===== src/rtl/tile_map_if.sv =====
// Bus between the tile-map engine and its renderer / player-logic clients.
// The client side drives lookups, edits and reloads; the engine answers.
interface tile_map_if #(
  parameter int LVL_W = 2
);
  logic [10:0]      pixelX;
  logic [10:0]      pixelY;
  logic [10:0]      bumpy_x;
  logic [10:0]      bumpy_y;
  logic [LVL_W-1:0] lvl;
  logic             load_req;
  logic             gate;
  logic             collect;
  logic             break_hit;
  logic [2:0]       step_type;
  logic [10:0]      tileTopLeftX;
  logic [10:0]      tileTopLeftY;
  logic [3:0][2:0]  area;
  logic             tele_valid;
  logic [3:0]       tele_x;
  logic [3:0]       tele_y;
  logic [7:0]       coins_left;
  logic             level_clear;
  logic             busy;

  modport master (
    output pixelX, pixelY, bumpy_x, bumpy_y,
    output lvl, load_req, gate, collect, break_hit,
    input  step_type, tileTopLeftX, tileTopLeftY,
    input  area, tele_valid, tele_x, tele_y,
    input  coins_left, level_clear, busy
  );

  modport slave (
    input  pixelX, pixelY, bumpy_x, bumpy_y,
    input  lvl, load_req, gate, collect, break_hit,
    output step_type, tileTopLeftX, tileTopLeftY,
    output area, tele_valid, tele_x, tele_y,
    output coins_left, level_clear, busy
  );
endinterface


===== src/rtl/tile_map_engine.sv =====
// Writable level tile grid loaded from a multi-level ROM, with pixel and
// neighbour lookups, runtime edits, teleport pairing and coin tracking.
module tile_map_engine #(
  parameter int NUM_ROWS   = 7,
  parameter int NUM_COLS   = 10,
  parameter int TILE_SHIFT = 6,
  parameter int NUM_LEVELS = 4,
  parameter int LVL_W      = 2,
  parameter int GATE_ROW   = 6,
  parameter int GATE_COL   = 4
) (
  input  logic     clk,
  input  logic     reset,
  tile_map_if.slave bus
);

  localparam int NCELL = NUM_ROWS * NUM_COLS;
  localparam int IDX_W = $clog2(NCELL);
  localparam int RC_W  = 4;

  localparam logic [2:0] T_FREE  = 3'd0;
  localparam logic [2:0] T_REGU  = 3'd1;
  localparam logic [2:0] T_GATE  = 3'd2;
  localparam logic [2:0] T_COIN  = 3'd3;
  localparam logic [2:0] T_TPORT = 3'd4;
  localparam logic [2:0] T_SPIKE = 3'd5;
  localparam logic [2:0] T_BRAKE = 3'd6;
  localparam logic [2:0] T_RSVD  = 3'd7;

  localparam logic [IDX_W-1:0] GATE_IDX =
    IDX_W'(GATE_ROW * NUM_COLS + GATE_COL);
  localparam logic [IDX_W-1:0] LAST_IDX = IDX_W'(NCELL - 1);
  localparam logic [RC_W-1:0]  LAST_COL = RC_W'(NUM_COLS - 1);

  typedef enum logic {
    S_LOAD,
    S_RUN
  } state_e;

  state_e           state_q, state_d;
  logic [2:0]       grid_q [NCELL];
  logic [IDX_W-1:0] addr_q, addr_d;
  logic [RC_W-1:0]  ld_r_q, ld_r_d;
  logic [RC_W-1:0]  ld_c_q, ld_c_d;
  logic [LVL_W-1:0] lvl_q, lvl_d;
  logic [LVL_W-1:0] lvl_eff;
  logic [7:0]       coins_q, coins_d;
  logic             ta_v_q, ta_v_d, tb_v_q, tb_v_d;
  logic [RC_W-1:0]  ta_r_q, ta_r_d, ta_c_q, ta_c_d;
  logic [RC_W-1:0]  tb_r_q, tb_r_d, tb_c_q, tb_c_d;
  logic             gflag_q, gflag_d;
  logic [2:0]       gsave_q, gsave_d;
  logic             lc_q, lc_d;
  logic [2:0]       step_q, step_d;
  logic [10:0]      tlx_q, tlx_d, tly_q, tly_d;
  logic [3:0][2:0]  area_q, area_d;
  logic             tv_q, tv_d;
  logic [3:0]       tx_q, tx_d, ty_q, ty_d;

  logic             wr_en;
  logic [IDX_W-1:0] wr_idx;
  logic [2:0]       wr_data;
  logic [2:0]       rom_t, pix_t, pl_t;
  logic [IDX_W-1:0] pl_idx;
  int               px_r, px_c, pl_r, pl_c;
  logic             on_a, on_b;

  // Level contents; every level has a solid floor on its last row.
  function automatic logic [2:0] rom_tile(
    input logic [LVL_W-1:0] l,
    input int r,
    input int c
  );
    logic [2:0] t;
    t = (r == NUM_ROWS - 1) ? T_REGU : T_FREE;
    case (int'(l))
      0: begin
        if (r == 3 && c >= 1 && c <= 3) t = T_REGU;
        if ((r == 2 && c == 2) || (r == 3 && c == 7)) t = T_COIN;
        if (r == 6 && (c == 1 || c == 7)) t = T_TPORT;
        if (r == 4 && c == 5) t = T_BRAKE;
        if (r == 5 && c == 8) t = T_SPIKE;
      end
      1: begin
        if ((r == 1 && c == 1) || (r == 2 && c == 5)) t = T_COIN;
        if (r == 3 && c == 8) t = T_COIN;
        if (r == 2 && c == 0) t = T_TPORT;
        if (r == 6 && (c == 0 || c == 9)) t = T_TPORT;
        if (r == 4 && c == 4) t = T_BRAKE;
      end
      2: begin
        if (r == 2 && c == 2) t = T_RSVD;
        if (r == 5 && c == 5) t = T_COIN;
      end
      default: ;
    endcase
    return t;
  endfunction

  function automatic logic [2:0] rd(input int r, input int c);
    logic [2:0] t;
    t = T_FREE;
    if (r >= 0 && r < NUM_ROWS && c >= 0 && c < NUM_COLS)
      t = grid_q[IDX_W'(r * NUM_COLS + c)];
    if (t == T_RSVD) t = T_FREE;
    return t;
  endfunction

  assign lvl_eff = (int'(lvl_q) < NUM_LEVELS) ? lvl_q : '0;
  assign rom_t   = rom_tile(lvl_eff, int'(ld_r_q), int'(ld_c_q));

  always_comb begin
    state_d  = state_q;
    addr_d   = addr_q;
    ld_r_d   = ld_r_q;
    ld_c_d   = ld_c_q;
    lvl_d    = lvl_q;
    coins_d  = coins_q;
    ta_v_d   = ta_v_q;
    ta_r_d   = ta_r_q;
    ta_c_d   = ta_c_q;
    tb_v_d   = tb_v_q;
    tb_r_d   = tb_r_q;
    tb_c_d   = tb_c_q;
    gflag_d  = gflag_q;
    gsave_d  = gsave_q;
    lc_d     = 1'b0;
    wr_en    = 1'b0;
    wr_idx   = addr_q;
    wr_data  = rom_t;
    step_d   = T_FREE;
    area_d   = '0;
    tv_d     = 1'b0;
    tx_d     = '0;
    ty_d     = '0;

    px_c   = int'(bus.pixelX >> TILE_SHIFT);
    px_r   = int'(bus.pixelY >> TILE_SHIFT);
    pl_c   = int'(bus.bumpy_x >> TILE_SHIFT);
    pl_r   = int'(bus.bumpy_y >> TILE_SHIFT);
    pix_t  = rd(px_r, px_c);
    pl_t   = rd(pl_r, pl_c);
    pl_idx = IDX_W'(pl_r * NUM_COLS + pl_c);
    tlx_d  = (bus.pixelX >> TILE_SHIFT) << TILE_SHIFT;
    tly_d  = (bus.pixelY >> TILE_SHIFT) << TILE_SHIFT;

    on_a = ta_v_q && tb_v_q &&
           pl_r == int'(ta_r_q) && pl_c == int'(ta_c_q);
    on_b = ta_v_q && tb_v_q &&
           pl_r == int'(tb_r_q) && pl_c == int'(tb_c_q);

    unique case (state_q)
      S_LOAD: begin
        wr_en = 1'b1;
        if (rom_t == T_COIN && coins_q != 8'hFF)
          coins_d = coins_q + 8'd1;
        if (rom_t == T_TPORT) begin
          if (!ta_v_q) begin
            ta_v_d = 1'b1;
            ta_r_d = ld_r_q;
            ta_c_d = ld_c_q;
          end else if (!tb_v_q) begin
            tb_v_d = 1'b1;
            tb_r_d = ld_r_q;
            tb_c_d = ld_c_q;
          end
        end
        if (addr_q == LAST_IDX) begin
          state_d = S_RUN;
          addr_d  = '0;
          ld_r_d  = '0;
          ld_c_d  = '0;
        end else begin
          addr_d = addr_q + 1'b1;
          if (ld_c_q == LAST_COL) begin
            ld_c_d = '0;
            ld_r_d = ld_r_q + 1'b1;
          end else begin
            ld_c_d = ld_c_q + 1'b1;
          end
        end
      end
      S_RUN: begin
        step_d = pix_t;
        area_d = {rd(pl_r + 1, pl_c), rd(pl_r, pl_c + 1),
                  rd(pl_r - 1, pl_c), rd(pl_r, pl_c - 1)};
        if (on_a) begin
          tv_d = 1'b1;
          tx_d = tb_c_q;
          ty_d = tb_r_q;
        end else if (on_b) begin
          tv_d = 1'b1;
          tx_d = ta_c_q;
          ty_d = ta_r_q;
        end
        // One grid write per cycle; losers are dropped, not queued.
        if (bus.load_req) begin
          coins_d = '0;
          ta_v_d  = 1'b0;
          tb_v_d  = 1'b0;
          gflag_d = 1'b0;
          lvl_d   = bus.lvl;
          addr_d  = '0;
          ld_r_d  = '0;
          ld_c_d  = '0;
          state_d = S_LOAD;
        end else if (bus.gate && !gflag_q) begin
          wr_en   = 1'b1;
          wr_idx  = GATE_IDX;
          wr_data = T_GATE;
          gsave_d = grid_q[GATE_IDX];
          gflag_d = 1'b1;
        end else if (!bus.gate && gflag_q) begin
          wr_en   = 1'b1;
          wr_idx  = GATE_IDX;
          wr_data = gsave_q;
          gflag_d = 1'b0;
        end else if (bus.collect && pl_t == T_COIN) begin
          wr_en   = 1'b1;
          wr_idx  = pl_idx;
          wr_data = T_FREE;
          if (coins_q != 8'd0) coins_d = coins_q - 8'd1;
          lc_d = (coins_q == 8'd1);
        end else if (bus.break_hit && pl_t == T_BRAKE) begin
          wr_en   = 1'b1;
          wr_idx  = pl_idx;
          wr_data = T_FREE;
        end
      end
      default: ;
    endcase
  end

  always_ff @(posedge clk) begin
    if (reset) begin
      state_q <= S_LOAD;
      addr_q  <= '0;
      ld_r_q  <= '0;
      ld_c_q  <= '0;
      lvl_q   <= bus.lvl;
      coins_q <= '0;
      ta_v_q  <= 1'b0;
      ta_r_q  <= '0;
      ta_c_q  <= '0;
      tb_v_q  <= 1'b0;
      tb_r_q  <= '0;
      tb_c_q  <= '0;
      gflag_q <= 1'b0;
      gsave_q <= T_FREE;
      lc_q    <= 1'b0;
      step_q  <= T_FREE;
      tlx_q   <= '0;
      tly_q   <= '0;
      area_q  <= '0;
      tv_q    <= 1'b0;
      tx_q    <= '0;
      ty_q    <= '0;
    end else begin
      state_q <= state_d;
      addr_q  <= addr_d;
      ld_r_q  <= ld_r_d;
      ld_c_q  <= ld_c_d;
      lvl_q   <= lvl_d;
      coins_q <= coins_d;
      ta_v_q  <= ta_v_d;
      ta_r_q  <= ta_r_d;
      ta_c_q  <= ta_c_d;
      tb_v_q  <= tb_v_d;
      tb_r_q  <= tb_r_d;
      tb_c_q  <= tb_c_d;
      gflag_q <= gflag_d;
      gsave_q <= gsave_d;
      lc_q    <= lc_d;
      step_q  <= step_d;
      tlx_q   <= tlx_d;
      tly_q   <= tly_d;
      area_q  <= area_d;
      tv_q    <= tv_d;
      tx_q    <= tx_d;
      ty_q    <= ty_d;
    end
  end

  always_ff @(posedge clk) begin
    if (!reset && wr_en) grid_q[wr_idx] <= wr_data;
  end

  assign bus.step_type    = step_q;
  assign bus.tileTopLeftX = tlx_q;
  assign bus.tileTopLeftY = tly_q;
  assign bus.area         = area_q;
  assign bus.tele_valid   = tv_q;
  assign bus.tele_x       = tx_q;
  assign bus.tele_y       = ty_q;
  assign bus.coins_left   = coins_q;
  assign bus.level_clear  = lc_q;
  assign bus.busy         = (state_q == S_LOAD);

endmodule

===== src/flat_wrapper.sv =====
// flat-port wrapper written by rule: the top's interface ports become plain ports
module tile_map_engine_flat 
#(
  parameter int NUM_ROWS   = 7,
  parameter int NUM_COLS   = 10,
  parameter int TILE_SHIFT = 6,
  parameter int NUM_LEVELS = 4,
  parameter int LVL_W      = 2,
  parameter int GATE_ROW   = 6,
  parameter int GATE_COL   = 4
)
  (clk, reset, bus_pixelX, bus_pixelY, bus_bumpy_x, bus_bumpy_y, bus_lvl, bus_load_req, bus_gate, bus_collect, bus_break_hit, bus_step_type, bus_tileTopLeftX, bus_tileTopLeftY, bus_area, bus_tele_valid, bus_tele_x, bus_tele_y, bus_coins_left, bus_level_clear, bus_busy);
  tile_map_if #(.LVL_W(LVL_W)) bus_i ();
  input  logic clk;
  input  logic reset;
  input wire logic [$bits(bus_i.pixelX)-1:0] bus_pixelX;
  input wire logic [$bits(bus_i.pixelY)-1:0] bus_pixelY;
  input wire logic [$bits(bus_i.bumpy_x)-1:0] bus_bumpy_x;
  input wire logic [$bits(bus_i.bumpy_y)-1:0] bus_bumpy_y;
  input wire logic [$bits(bus_i.lvl)-1:0] bus_lvl;
  input wire logic [$bits(bus_i.load_req)-1:0] bus_load_req;
  input wire logic [$bits(bus_i.gate)-1:0] bus_gate;
  input wire logic [$bits(bus_i.collect)-1:0] bus_collect;
  input wire logic [$bits(bus_i.break_hit)-1:0] bus_break_hit;
  output wire logic [$bits(bus_i.step_type)-1:0] bus_step_type;
  output wire logic [$bits(bus_i.tileTopLeftX)-1:0] bus_tileTopLeftX;
  output wire logic [$bits(bus_i.tileTopLeftY)-1:0] bus_tileTopLeftY;
  output wire logic [$bits(bus_i.area)-1:0] bus_area;
  output wire logic [$bits(bus_i.tele_valid)-1:0] bus_tele_valid;
  output wire logic [$bits(bus_i.tele_x)-1:0] bus_tele_x;
  output wire logic [$bits(bus_i.tele_y)-1:0] bus_tele_y;
  output wire logic [$bits(bus_i.coins_left)-1:0] bus_coins_left;
  output wire logic [$bits(bus_i.level_clear)-1:0] bus_level_clear;
  output wire logic [$bits(bus_i.busy)-1:0] bus_busy;
  assign bus_i.pixelX = bus_pixelX;
  assign bus_i.pixelY = bus_pixelY;
  assign bus_i.bumpy_x = bus_bumpy_x;
  assign bus_i.bumpy_y = bus_bumpy_y;
  assign bus_i.lvl = bus_lvl;
  assign bus_i.load_req = bus_load_req;
  assign bus_i.gate = bus_gate;
  assign bus_i.collect = bus_collect;
  assign bus_i.break_hit = bus_break_hit;
  assign bus_step_type = bus_i.step_type;
  assign bus_tileTopLeftX = bus_i.tileTopLeftX;
  assign bus_tileTopLeftY = bus_i.tileTopLeftY;
  assign bus_area = bus_i.area;
  assign bus_tele_valid = bus_i.tele_valid;
  assign bus_tele_x = bus_i.tele_x;
  assign bus_tele_y = bus_i.tele_y;
  assign bus_coins_left = bus_i.coins_left;
  assign bus_level_clear = bus_i.level_clear;
  assign bus_busy = bus_i.busy;
  tile_map_engine #(.NUM_ROWS(NUM_ROWS), .NUM_COLS(NUM_COLS), .TILE_SHIFT(TILE_SHIFT), .NUM_LEVELS(NUM_LEVELS), .LVL_W(LVL_W), .GATE_ROW(GATE_ROW), .GATE_COL(GATE_COL)) u_core (.clk(clk), .reset(reset), .bus(bus_i));
endmodule

===== config.mk =====
export PLATFORM = ihp-sg13g2
export DESIGN_NAME = tile_map_engine_flat
export DESIGN_NICKNAME = d
export VERILOG_FILES = /design/src/rtl/tile_map_if.sv /design/src/rtl/tile_map_engine.sv /design/src/flat_wrapper.sv
export SDC_FILE = /design/constraint.sdc
export NUM_CORES = 1
export LEC_CHECK = 0
export ABC_AREA = 1
export BUFFER_PORTS_ARGS = -buffer_cell sg13g2_buf_2
export CORE_ASPECT_RATIO = 0.8
export CORE_UTILIZATION = 50
export DETAILED_ROUTE_END_ITERATION = 16
export PLACE_DENSITY = 0.69
export SKIP_CTS_REPAIR_TIMING = 1
export SYNTH_ARGS = -nofsm -noshare
export SYNTH_HDL_FRONTEND = slang
export SYNTH_SLANG_ARGS = --single-unit

===== constraint.sdc =====
create_clock -name clk -period 3.4 [get_ports clk]
set_clock_uncertainty 0.1 [all_clocks]
set_input_delay 0.85 -clock clk [delete_from_list [all_inputs] [get_ports clk]]
set_output_delay 0.85 -clock clk [all_outputs]
set_load 0.01 [all_outputs]

---- Yosys cells after proc, flatten, opt, wreduce, memory -nomap -nowiden ----
Memory sizes are Yosys's and may differ from the RTL's. A register that Yosys moved wholly into a read port is not among the register bits.
Cells that the tools add are included.
operators by class
  muxes and demuxes ....................... 83
  equal/unequal tests ..................... 42
  reduce and logical (&&, ||, !) cells .... 70
  multipliers ............................. 4
  bitwise operators ....................... 5
  order comparisons ....................... 18
  $add $sub $neg .......................... 15
operators with widths
  kind                                                                     number
  32-bit by 1-bit >= comparator with 1-bit output (second input constant)  3
  3-bit 2-to-1 mux                                                         29
  32-bit by 4-bit < comparator with 1-bit output (second input constant)   2
  32-bit by 4-bit multiplier with 6-bit output (second input constant)     2
  7-bit 2-to-1 mux                                                         8
  8-bit 2-to-1 mux                                                         6
  1-bit logical AND                                                        41
  4-bit == test (second input constant)                                    9
  4-bit 2-to-1 mux                                                         9
  7-bit by 6-bit adder with 7-bit output                                   5
  32-bit by 5-bit < comparator with 1-bit output (second input constant)   1
  3-bit == test (second input constant)                                    8
  5-bit == test                                                            4
  5-bit by 1-bit >= comparator with 1-bit output (second input constant)   4
  1-bit 2-to-1 mux                                                         19
  4-bit one-hot mux with 2 select lines                                    2
  8-bit one-hot mux with 2 select lines                                    1
  3-bit OR reduction                                                       5
  7-bit one-hot mux with 2 select lines                                    1
  5-bit by 1-bit adder with 6-bit output (second input constant)           2
  4-bit by 3-bit == test with 1-bit output (second input constant)         3
  5-bit by 3-bit multiplier with 6-bit output (second input constant)      2
  3-bit inequality test (second input constant)                            4
  5-bit by 1-bit subtractor with 6-bit output (second input constant)      2
  38 further kinds                                                         65
storage, ports and cells
  bits of input ports ..................... 52
  RAM bits ................................ 210
  logic and storage cells ................. 264
  output and inout port bits .............. 56
  register bits after elaboration ......... 92
  memories ................................ 1
memories
  memory         depth  width  rd ports  clocked after memory_dff  write ports  RTL line               text
  u_core.grid_q  70     3      7         1                         1            tile_map_engine.sv:41  logic [2:0] grid_q [NCELL];

---- Depth between registers and ports, before layout ----
Gate-level depths: netlist (run 1).
  depth after elaboration ................. 18
  gate-level depth with buffers ........... 34
  mapped depth without buffers ............ 27

---- Worst setup path after synthesis (run 1) ----
OpenSTA, ideal clock, no wires.
  kind .................................... input -> register
  start ................................... input port bus_bumpy_y[7]
  end ..................................... memory u_core.grid_q[39][1]
  setup time .............................. 118 ps
  path buffers ............................ 9
  slack ................................... 294 ps
  required time ........................... 3182 ps
  arrival time ............................ 2888 ps
  cell stages on the path ................. 29
  cell sequence ........................... buf_8 -> buf_8 -> xnor2_1 -> xnor2_1 -> buf_2 -> buf_8 -> nand2_1 -> nand2_1 -> nand2_1 -> nand2_1 -> nand2_1 -> nand2_1 -> nand2_1 -> nand3_1 -> nand2b_1 -> nor2_1 -> nand2_2 -> buf_8 -> nand2_2 -> buf_8 -> nand3_1 -> a21oi_2 -> nand2_2 -> nor2_2 -> buf_8 -> buf_16 -> buf_16 -> nand3_1 -> nand2_1
on the way
  cells in the longest elaborated chain, start to end .. 18
  elaborated cells between the ends (all ways) .. 36
  those cells by class .................... add/sub (1); mul (1); order compare (2); eq/ne (3); mux (22); reduce/logical (6); memory (1)
RTL lines
  element                                                                          RTL line               text
  start, declared                                                                  flat_wrapper.sv:19     input wire logic [$bits(bus_i.bumpy_y)-1:0] bus_bumpy_y;
  branches (longest 18 deep; another with 7-bit by 6-bit adder with 7-bit output)  n/a
  end, declared                                                                    tile_map_engine.sv:41
Several ways; the timed one is not identified.

---- Worst setup path in the final report (run 1) ----
  start ................................... input port bus_bumpy_y[6]
  end ..................................... memory u_core.grid_q[36][2]
The elaborated chain is that of the path after synthesis.

==> results of run 1 <==
cells by family (layout without fill, tap and decap cells):
group	count (synthesis)	in the layout	share of synthesized area
and+or+nand+nor	2266	2266	0.377
AOI/OAI and AO/OA	831	831	0.158
muxes	27	27	0.0102
other	2	305	0.000301
buffers and inverters	634	1260	0.128
DFF	293	293	0.298
xor gates and xnor gates	91	91	0.0274
sequential cells by signal (all words and copies together), names as in the netlist, 2 cells and up:
signal / cells
u_core.tb_c_q: 4
u_core.bus.tileTopLeftY: 5
u_core.ta_r_q: 4
u_core.gsave_q: 3
u_core.lvl_eff: 2
u_core.ta_c_q: 4
u_core.bus.step_type: 3
u_core.tb_r_q: 4
u_core.ld_r_q: 4
u_core.grid_q: 210
u_core.bus.area: 12
u_core.addr_q: 7
u_core.bus.tele_y: 4
u_core.bus.coins_left: 8
u_core.ld_c_q: 4
u_core.bus.tileTopLeftX: 5
u_core.bus.tele_x: 4
per-stage QoR:
step / cells / utilization
detailed placement: 4983 / 0.586
floorplan: 4447 / -
global placement: 4978 / 0.586
CTS: 5033 / 0.609
global route: 5073 / 0.619
finish: 5073 / 0.619
power by group:
part / switching, mW / total, mW / internal (mW)
clock: 1.09 / 3.21 / 2.12
sequential: 0.00783 / 4.70 / 4.69
combinational: 1.20 / 2.04 / 0.845
total: 2.29 / 9.94 / 7.65
worst min-delay path: cells and delay by family, from the launching register on:
family / cells / cell delay [ns]
AND/OR/NAND/NOR: 2 / 0.08
flip-flops: 1 / 0.17
worst paths after layout:
kind / start / endpoint / depth (start not counted) / slack [ns]
worst max-delay path: bus_bumpy_y[6] / u_core.grid_q[36][2]$_DFFE_PP_ / 28 / 0.05
worst min-delay path: u_core.grid_q[2][1]$_DFFE_PP_ / u_core.grid_q[2][1]$_DFFE_PP_ / 2 / 0.19
worst max register to register: u_core.grid_q[56][0]$_DFFE_PP_ / u_core.grid_q[36][2]$_DFFE_PP_ / 27 / 0.73
worst min register to register: u_core.grid_q[2][1]$_DFFE_PP_ / u_core.grid_q[2][1]$_DFFE_PP_ / 2 / 0.19
routing by layer:
| metal | track usage | share of wire | vias up | wire, um |
|---|---|---|---|---|
| Metal1 | - | - | 15000 | - |
| Metal5 | 0.000595 | 0.0025 | - | 305 |
| Metal4 | 0.00325 | 0.051 | 35 | 6250 |
| Metal2 | 0.275 | 0.45 | 12500 | 54600 |
| Metal3 | 0.239 | 0.50 | 871 | 61000 |
final cells by class:
cell class	instances	area, um2
Tie cell	305	2210
Timing Repair Buffer	912	10900
Clock buffer	50	2250
Inverter	298	1650
Fill cell	5364	36400
Sequential cell	293	14400
Multi-Input combinational cell	3215	27800
cells in the final DEF, fill, tap and decap left out, drive strengths merged, types with 2 or more instances in the layout:
master and count:
a21o 6, nand4 7, nor2 271, dfrbpq 293, and3 6, nand2 1512, nand3 289, mux2 27
buf 962, tiehi 293, o21ai 544, a221oi 6, nand2b 75, xor2 25, xnor2 66, and2 20
nor4 8, tielo 12, a21oi 261, a22oi 14, nand3b 2, inv 298, nor2b 45, and4 2
nor3 28
==> results_dict.tcl, run 1 <==
set metrics [dict create \
    gr-total-overflow 0 \
    ant_nets 0 \
    yosys.area.top_type "dfrbpq_1" \
    placed_cell_area_um2 56000 \
    yosys-top-cells-count "nand2_1 (1324), o21ai_1 (544), dfrbpq_1 (293)" \
    fin_area_um2 59200 \
    drv_fanout 0 \
    pre_cts_ws_ns -0.345 \
    max_stage_delay_ns 0.14 \
    peakVddDrop_mv 12.0 \
    cts_buffer_depth 3 \
    cap_violations 0 \
    grt_start_max_net_pins 9 \
    cts_root_buffer "buf_16" \
    wl_um 122000 \
    total_power_mw 9.94 \
    die_area_um2 119000 \
    grtUsageTotal 0.129 \
    chipWidth_um 382 \
    max_clock_freq_ghz 0.298 \
    synthFlopType "dfrbpq_1" \
    status "completed" \
    period_needed_ns 3.35 \
    ys_seq_area_frac 0.298 \
    io_buffers 71 \
    nets 5123 \
    synth_cell_type_count 37 \
    worst_slack_ns 0.0480 \
    end_kind "register" \
    yosys_register_bits 293 \
    syn_inst 4144 \
    drive_above_1_share 0.144 \
    crit_family "simple AND/OR/NAND/NOR gates" \
    dr.pass1.iters 5 \
    worst_path_max_delay_cell "xnor2_1" \
    drv_slew 0 \
    p_leak_nw 2620 \
    cts_made_buffers 46 \
    fin_crit_sh 0.986 \
    grt_pass1_vias 27200 \
    antenna_found_initial 0 \
    htree_levels 3 \
    start_util 0.503 \
    yosys.area.top_type_share 0.298 \
    cts_tree "built" \
    hold_viol_final 0 \
    syn_to_final_growth_pct 23.0 \
    insertion_delay_ns 0.29 \
    crit_fanout 6 \
    drt_iter0_drc 1626 \
    num_antenna_cells 0 \
    synth_warnings 1 \
    critical_path_required_ns 3.46 \
    tightestPinTransition_ns 0.489 \
    crit_top_cell "nand2_2" \
    arrival_ns 3.41 \
    netlist_top_cells_area "dfrbpq_1 (30%), nand2_1 (20%), o21ai_1 (10%)" \
    p_per_area_nw_per_um2 168 \
    hpwl_um 102000 \
    tns_ns 0 \
    critPathBufInv 8 \
    dieHeight_um 313 \
    whs_ns 0.185 \
    worstSetupStartpointType "input port" \
    routedWlPerCell_um 24.1 \
    syn_area_um2 48100 \
    hold_class "reg -> reg" \
    critical_path_class "in -> reg" \
    yosysMostFrequentCell "nand2_1" \
    tap_cells 0 \
    rows 73 \
    slew-limit-headroom 0.805 \
    drc 0 \
    setup_violations 0 \
    cts_num_sinks 293 \
    vias 28400 \
    core_area_um2 95600 \
    viasPerCell 5.60 \
    clkTransAtPathRegs_ns 0.02 \
    grt_pass1_wl_um 182000 \
    place_congestion 0.569 \
    io_pins 108 \
    syn_area_per_cell_um2 11.6 \
]
(Power assumes the default switching activity.)
==> run 2: changes to the inputs <==
PLACE_DENSITY = 0.72   (was 0.69)
clock period = 2.8 ns   (was 3.4 ns; I/O delays follow)
==> results_dict.tcl, run 2 (synthesized netlist as in run 1, its figures left out) <==
set metrics [dict create \
    seq_power_share 0.460 \
    viasPerCell 5.78 \
    drc 0 \
    drv_fanout 0 \
    largest_register "u_core.grid_q" \
    max_clock_freq_ghz 0.318 \
    dieHeight_um 313 \
    antenna_found_initial 0 \
    nets 5199 \
    die_area_um2 119000 \
    p_int_mw 9.43 \
    io_buffers 71 \
    tightestPinTransition_ns 0.402 \
    fin_util 0.656 \
    grtUsageTotal 0.131 \
    gr-total-overflow 0 \
    io_pins 108 \
    routedWlPerCell_um 24.9 \
    hold_viol_final 0 \
    comb_power_share 0.220 \
    placed_cell_area_um2 56400 \
    num_antenna_cells 0 \
    tap_cells 0 \
    p_sw_frac 0.239 \
    crit_fanout 7 \
    drt_iter0_drc 1991 \
    critical_path_class "in -> reg" \
    chipWidth_um 382 \
    rr_endpoint "u_core.grid_q[33][0]$_DFFE_PP_" \
    max_stage_delay_ns 0.15 \
    core_area_um2 95600 \
    insertion_delay_ns 0.29 \
    final_cell_mix "nand2_1 (985), o21ai_1 (544), nand2_2 (527), buf_1 (517)" \
    vias 29700 \
    cts_root_buffer "buf_16" \
    cts_buffer_depth 3 \
    rows 73 \
    fill_cells 4984 \
    reg2reg_slack_ns 0.10 \
    critical_path_required_ns 2.86 \
    cts_made_buffers 46 \
    end_kind "register" \
    p_per_area_nw_per_um2 198 \
    clkTransAtPathRegs_ns 0.02 \
    cts_num_sinks 293 \
    grt_pass1_vias 27400 \
    arrival_ns 3.20 \
    worstSetupStartpointType "input port" \
    crit_start "bus_bumpy_x[8]" \
    status "finished with violations" \
    min-delay-start "u_core.grid_q[20][2]$_DFFE_PP_" \
    p_leak_nw 2530 \
    htree_levels 3 \
    final_cells 5149 \
    tns_ns -56.84 \
    whs_path_depth 2 \
    grt_start_max_net_pins 9 \
    drv_slew 0 \
    hold_class "reg -> reg" \
    fin_crit_sh 1.12 \
    cap_violations 0 \
    crit_top_cell "nand2_2" \
    syn_to_final_growth_pct 30.2 \
    fin_area_um2 62700 \
    setup_violations 217 \
    p_sw_mw 2.96 \
    r2r_start "u_core.grid_q[34][0]$_DFFE_PP_" \
    place_inst 5026 \
    pwr-share-clk 0.319 \
    worst_path_max_delay_cell "xnor2_1" \
    peakVddDrop_mv 7.80 \
    slew-limit-headroom 0.840 \
    cts_tree "built" \
    r2r_cells 27 \
    grt_pass1_wl_um 185000 \
    layout_commonest_cell "nand2_1" \
    place_congestion 0.541 \
    drive_above_1_share 0.218 \
    pre_cts_ws_ns -0.859 \
    hpwl_um 101000 \
    wl_um 128000 \
    start_util 0.503 \
    worst_slack_ns -0.344 \
    rsz0062_at_grt "yes" \
    largest_register_ffs 210 \
    dr.pass1.iters 5 \
    holdPathEnd "u_core.grid_q[20][2]$_DFFE_PP_" \
    period_needed_ns 3.14 \
    ant_nets 0 \
    violations "negative setup slack" \
]
run 2: worst max-delay path, delay by kind of cell:
family          cells  cell delay (ns)
compound gates      1             0.15
xor+xnor            1             0.15
simple gates       20             1.45
buf+inv             8             0.73
run 2: worst max path at each step:
stage	to	slack, ns	cells after the start
floorplan	u_core.grid_q[47][1]$_DFFE_PP_	-0.12	29
global placement	u_core.grid_q[44][1]$_DFFE_PP_	-0.65	31
detailed placement	u_core.grid_q[49][0]$_DFFE_PP_	-0.86	34
CTS	u_core.grid_q[49][0]$_DFFE_PP_	-0.52	34
global route	u_core.grid_q[36][1]$_DFFE_PP_	-0.46	32
finish	u_core.grid_q[33][0]$_DFFE_PP_	-0.34	30
run 2: metrics by stage:
step	total power, mW	hold WS, ns
global route	12.7	0.199
CTS	12.1	0.186
global placement	8.17	0.175
detailed placement	8.21	0.178
finish	12.4	0.184
floorplan	7.06	0.165
run 2: power groups by stage:
stage | logic [mW] | registers (mW) | clock network (mW)
final | 2.73 | 5.70 | 3.96
after global routing | 2.92 | 5.70 | 4.12
after CTS | 2.48 | 5.70 | 3.96
after detailed placement | 2.46 | 5.75 | 0
after global placement | 2.42 | 5.75 | 0
after floorplan | 1.31 | 5.74 | 0
run 2: cell type report:
class | count | area (um2) | area share
tie | 305 | 2210 | 0.0353
clock buffer | 50 | 2250 | 0.0358
sequential | 293 | 14400 | 0.229
timing repair buffer | 988 | 13200 | 0.211
inverter | 298 | 1680 | 0.0267
multi-input combinational | 3215 | 29000 | 0.463
run 2: layer usage:
metal   GRT usage  vias up  wire (um)
Metal1          -    15200          -
Metal3      0.234     1227      60600
Metal4    0.00308       31       8280
Metal2      0.290    13300      58900
Metal5   0.000368        -        488
==> run 3: changes to the inputs <==
PLACE_DENSITY = 0.7   (was 0.72)
==> results_dict.tcl, run 3 (synthesized netlist as in run 1, its figures left out) <==
set metrics [dict create \
    status "finished with violations" \
    violations "negative setup slack" \
    dr.pass1.iters 5 \
    arrival_ns 3.18 \
    drt_iter0_drc 1877 \
    core_area_um2 95600 \
    grt_start_max_net_pins 9 \
    grt_pass1_wl_um 182000 \
    slew-limit-headroom 0.857 \
    start_util 0.503 \
    io_buffers 71 \
    wl_um 128000 \
    top_usage_layer "Metal2" \
    grt_use_metal4 0.00378 \
    rows 73 \
    vias 29700 \
    fin_crit_sh 1.12 \
    gr-total-overflow 0 \
    final_cells 5174 \
    htree_levels 3 \
    num_antenna_cells 0 \
    min-delay-start "u_core.grid_q[20][2]$_DFFE_PP_" \
    cts_made_buffers 46 \
    cts_num_sinks 293 \
    routedWlPerCell_um 24.8 \
    total_power_mw 12.5 \
    place_inst 5042 \
    cts_tree "built" \
    dieHeight_um 313 \
    final_cell_mix "nand2_1 (1059), o21ai_1 (544), buf_1 (516), nand2_2 (453)" \
    fill_cells 4942 \
    place_congestion 0.562 \
    die_area_um2 119000 \
    r2r_cells 25 \
    layout_commonest_cell "nand2_1" \
    holdPathEnd "u_core.grid_q[20][2]$_DFFE_PP_" \
    cts_root_buffer "buf_16" \
    r2r_start "u_core.grid_q[52][0]$_DFFE_PP_" \
    antenna_found_initial 0 \
    rr_endpoint "u_core.grid_q[40][0]$_DFFE_PP_" \
    grtUsagemetal3 0.234 \
    clkTransAtPathRegs_ns 0.02 \
    whs_path_depth 2 \
    largest_register_ffs 210 \
    drv_fanout 0 \
    insertion_delay_ns 0.29 \
    hold_class "reg -> reg" \
    setup_violations 222 \
    reg2reg_slack_ns 0.20 \
    tns_ns -58.15 \
    hpwl_um 100000 \
    nets 5224 \
    end_kind "register" \
    largest_register "u_core.grid_q" \
    peakVddDrop_mv 12.2 \
    hold_viol_final 0 \
    fin_area_um2 62900 \
    grtUsageTotal 0.129 \
    max_stage_delay_ns 0.16 \
    cts_buffer_depth 3 \
    drc 0 \
    pre_cts_ws_ns -1.02 \
    worst_path_max_delay_cell "nand3_1" \
    grtUsagemetal2 0.282 \
    drive_above_1_share 0.209 \
    syn_to_final_growth_pct 30.6 \
    critical_path_required_ns 2.85 \
    tap_cells 0 \
    io_pins 108 \
    cap_violations 0 \
    critical_path_class "in -> reg" \
    worst_slack_ns -0.328 \
    tightestPinTransition_ns 0.357 \
    viasPerCell 5.74 \
    crit_top_cell "nand2_2" \
    p_leak_nw 2530 \
    worstSetupStartpointType "input port" \
    max_clock_freq_ghz 0.320 \
    ant_nets 0 \
    chipWidth_um 382 \
    drv_slew 0 \
    rsz0062_at_grt "yes" \
    placed_cell_area_um2 56600 \
    period_needed_ns 3.13 \
    p_per_area_nw_per_um2 199 \
    grt_pass1_vias 27100 \
    crit_fanout 8 \
]
[run 3: cell types whose count changed in the layout (fill, tap and decap cells not counted), moves of 4 or more]
cell and change:
buf_16 -7, inv_2 +4, inv_1 -4, nand2_2 -74, nand2_1 +74, buf_8 +32
[run 3: area by class of cell]
class	instances	area (um2)	area share
clock buffers	50	2250	0.0357
tie cells	305	2210	0.0352
inverters	298	1680	0.0267
multi-input cells	3215	28700	0.457
repair buffers	1013	13700	0.217
flip-flops and latches	293	14400	0.228
[run 3: worst max-delay path: cells and delay by family]
kind	cells	cell delay [ns]
buffers and inverters	9	0.90
AO/OA/AOI/OAI	2	0.17
AND/OR/NAND/NOR	19	1.38
[run 3: where the power goes]
| part | internal, mW | total (mW) | switching [mW] |
|---|---|---|---|
| clock network | 2.57 | 3.95 | 1.37 |
| logic | 1.26 | 2.85 | 1.59 |
| registers | 5.69 | 5.70 | 0.00938 |
| total | 9.52 | 12.5 | 2.98 |
[run 3: how the worst max path moves through the flow]
stage / slack (ns) / end / depth (start not counted) / start
6_report: -0.33 / u_core.grid_q[40][0]$_DFFE_PP_ / 30 / bus_bumpy_y[6]
5_1_grt: -0.44 / u_core.grid_q[40][0]$_DFFE_PP_ / 30 / bus_bumpy_y[6]
4_1_cts: -0.72 / u_core.grid_q[22][2]$_DFFE_PP_ / 35 / bus_bumpy_x[6]
3_5_place_dp: -1.02 / u_core.grid_q[22][2]$_DFFE_PP_ / 35 / bus_bumpy_x[6]
3_3_place_gp: -0.71 / u_core.grid_q[53][1]$_DFFE_PP_ / 32 / bus_bumpy_y[6]
2_1_floorplan: -0.12 / u_core.grid_q[47][1]$_DFFE_PP_ / 29 / bus_bumpy_y[7]
[run 3: routing by layer]
layer	wire length (um)	vias up
Metal1	-	15200
Metal3	60800	1118
Metal2	59500	13300
Metal4	7260	35
Metal5	622	-
[run 3: through the flow]
stage               hold slack, ns   util
global route                 0.196  0.658
finish                       0.185  0.658
CTS                          0.188  0.615
global placement             0.176  0.591
floorplan                    0.165      -
detailed placement           0.182  0.592
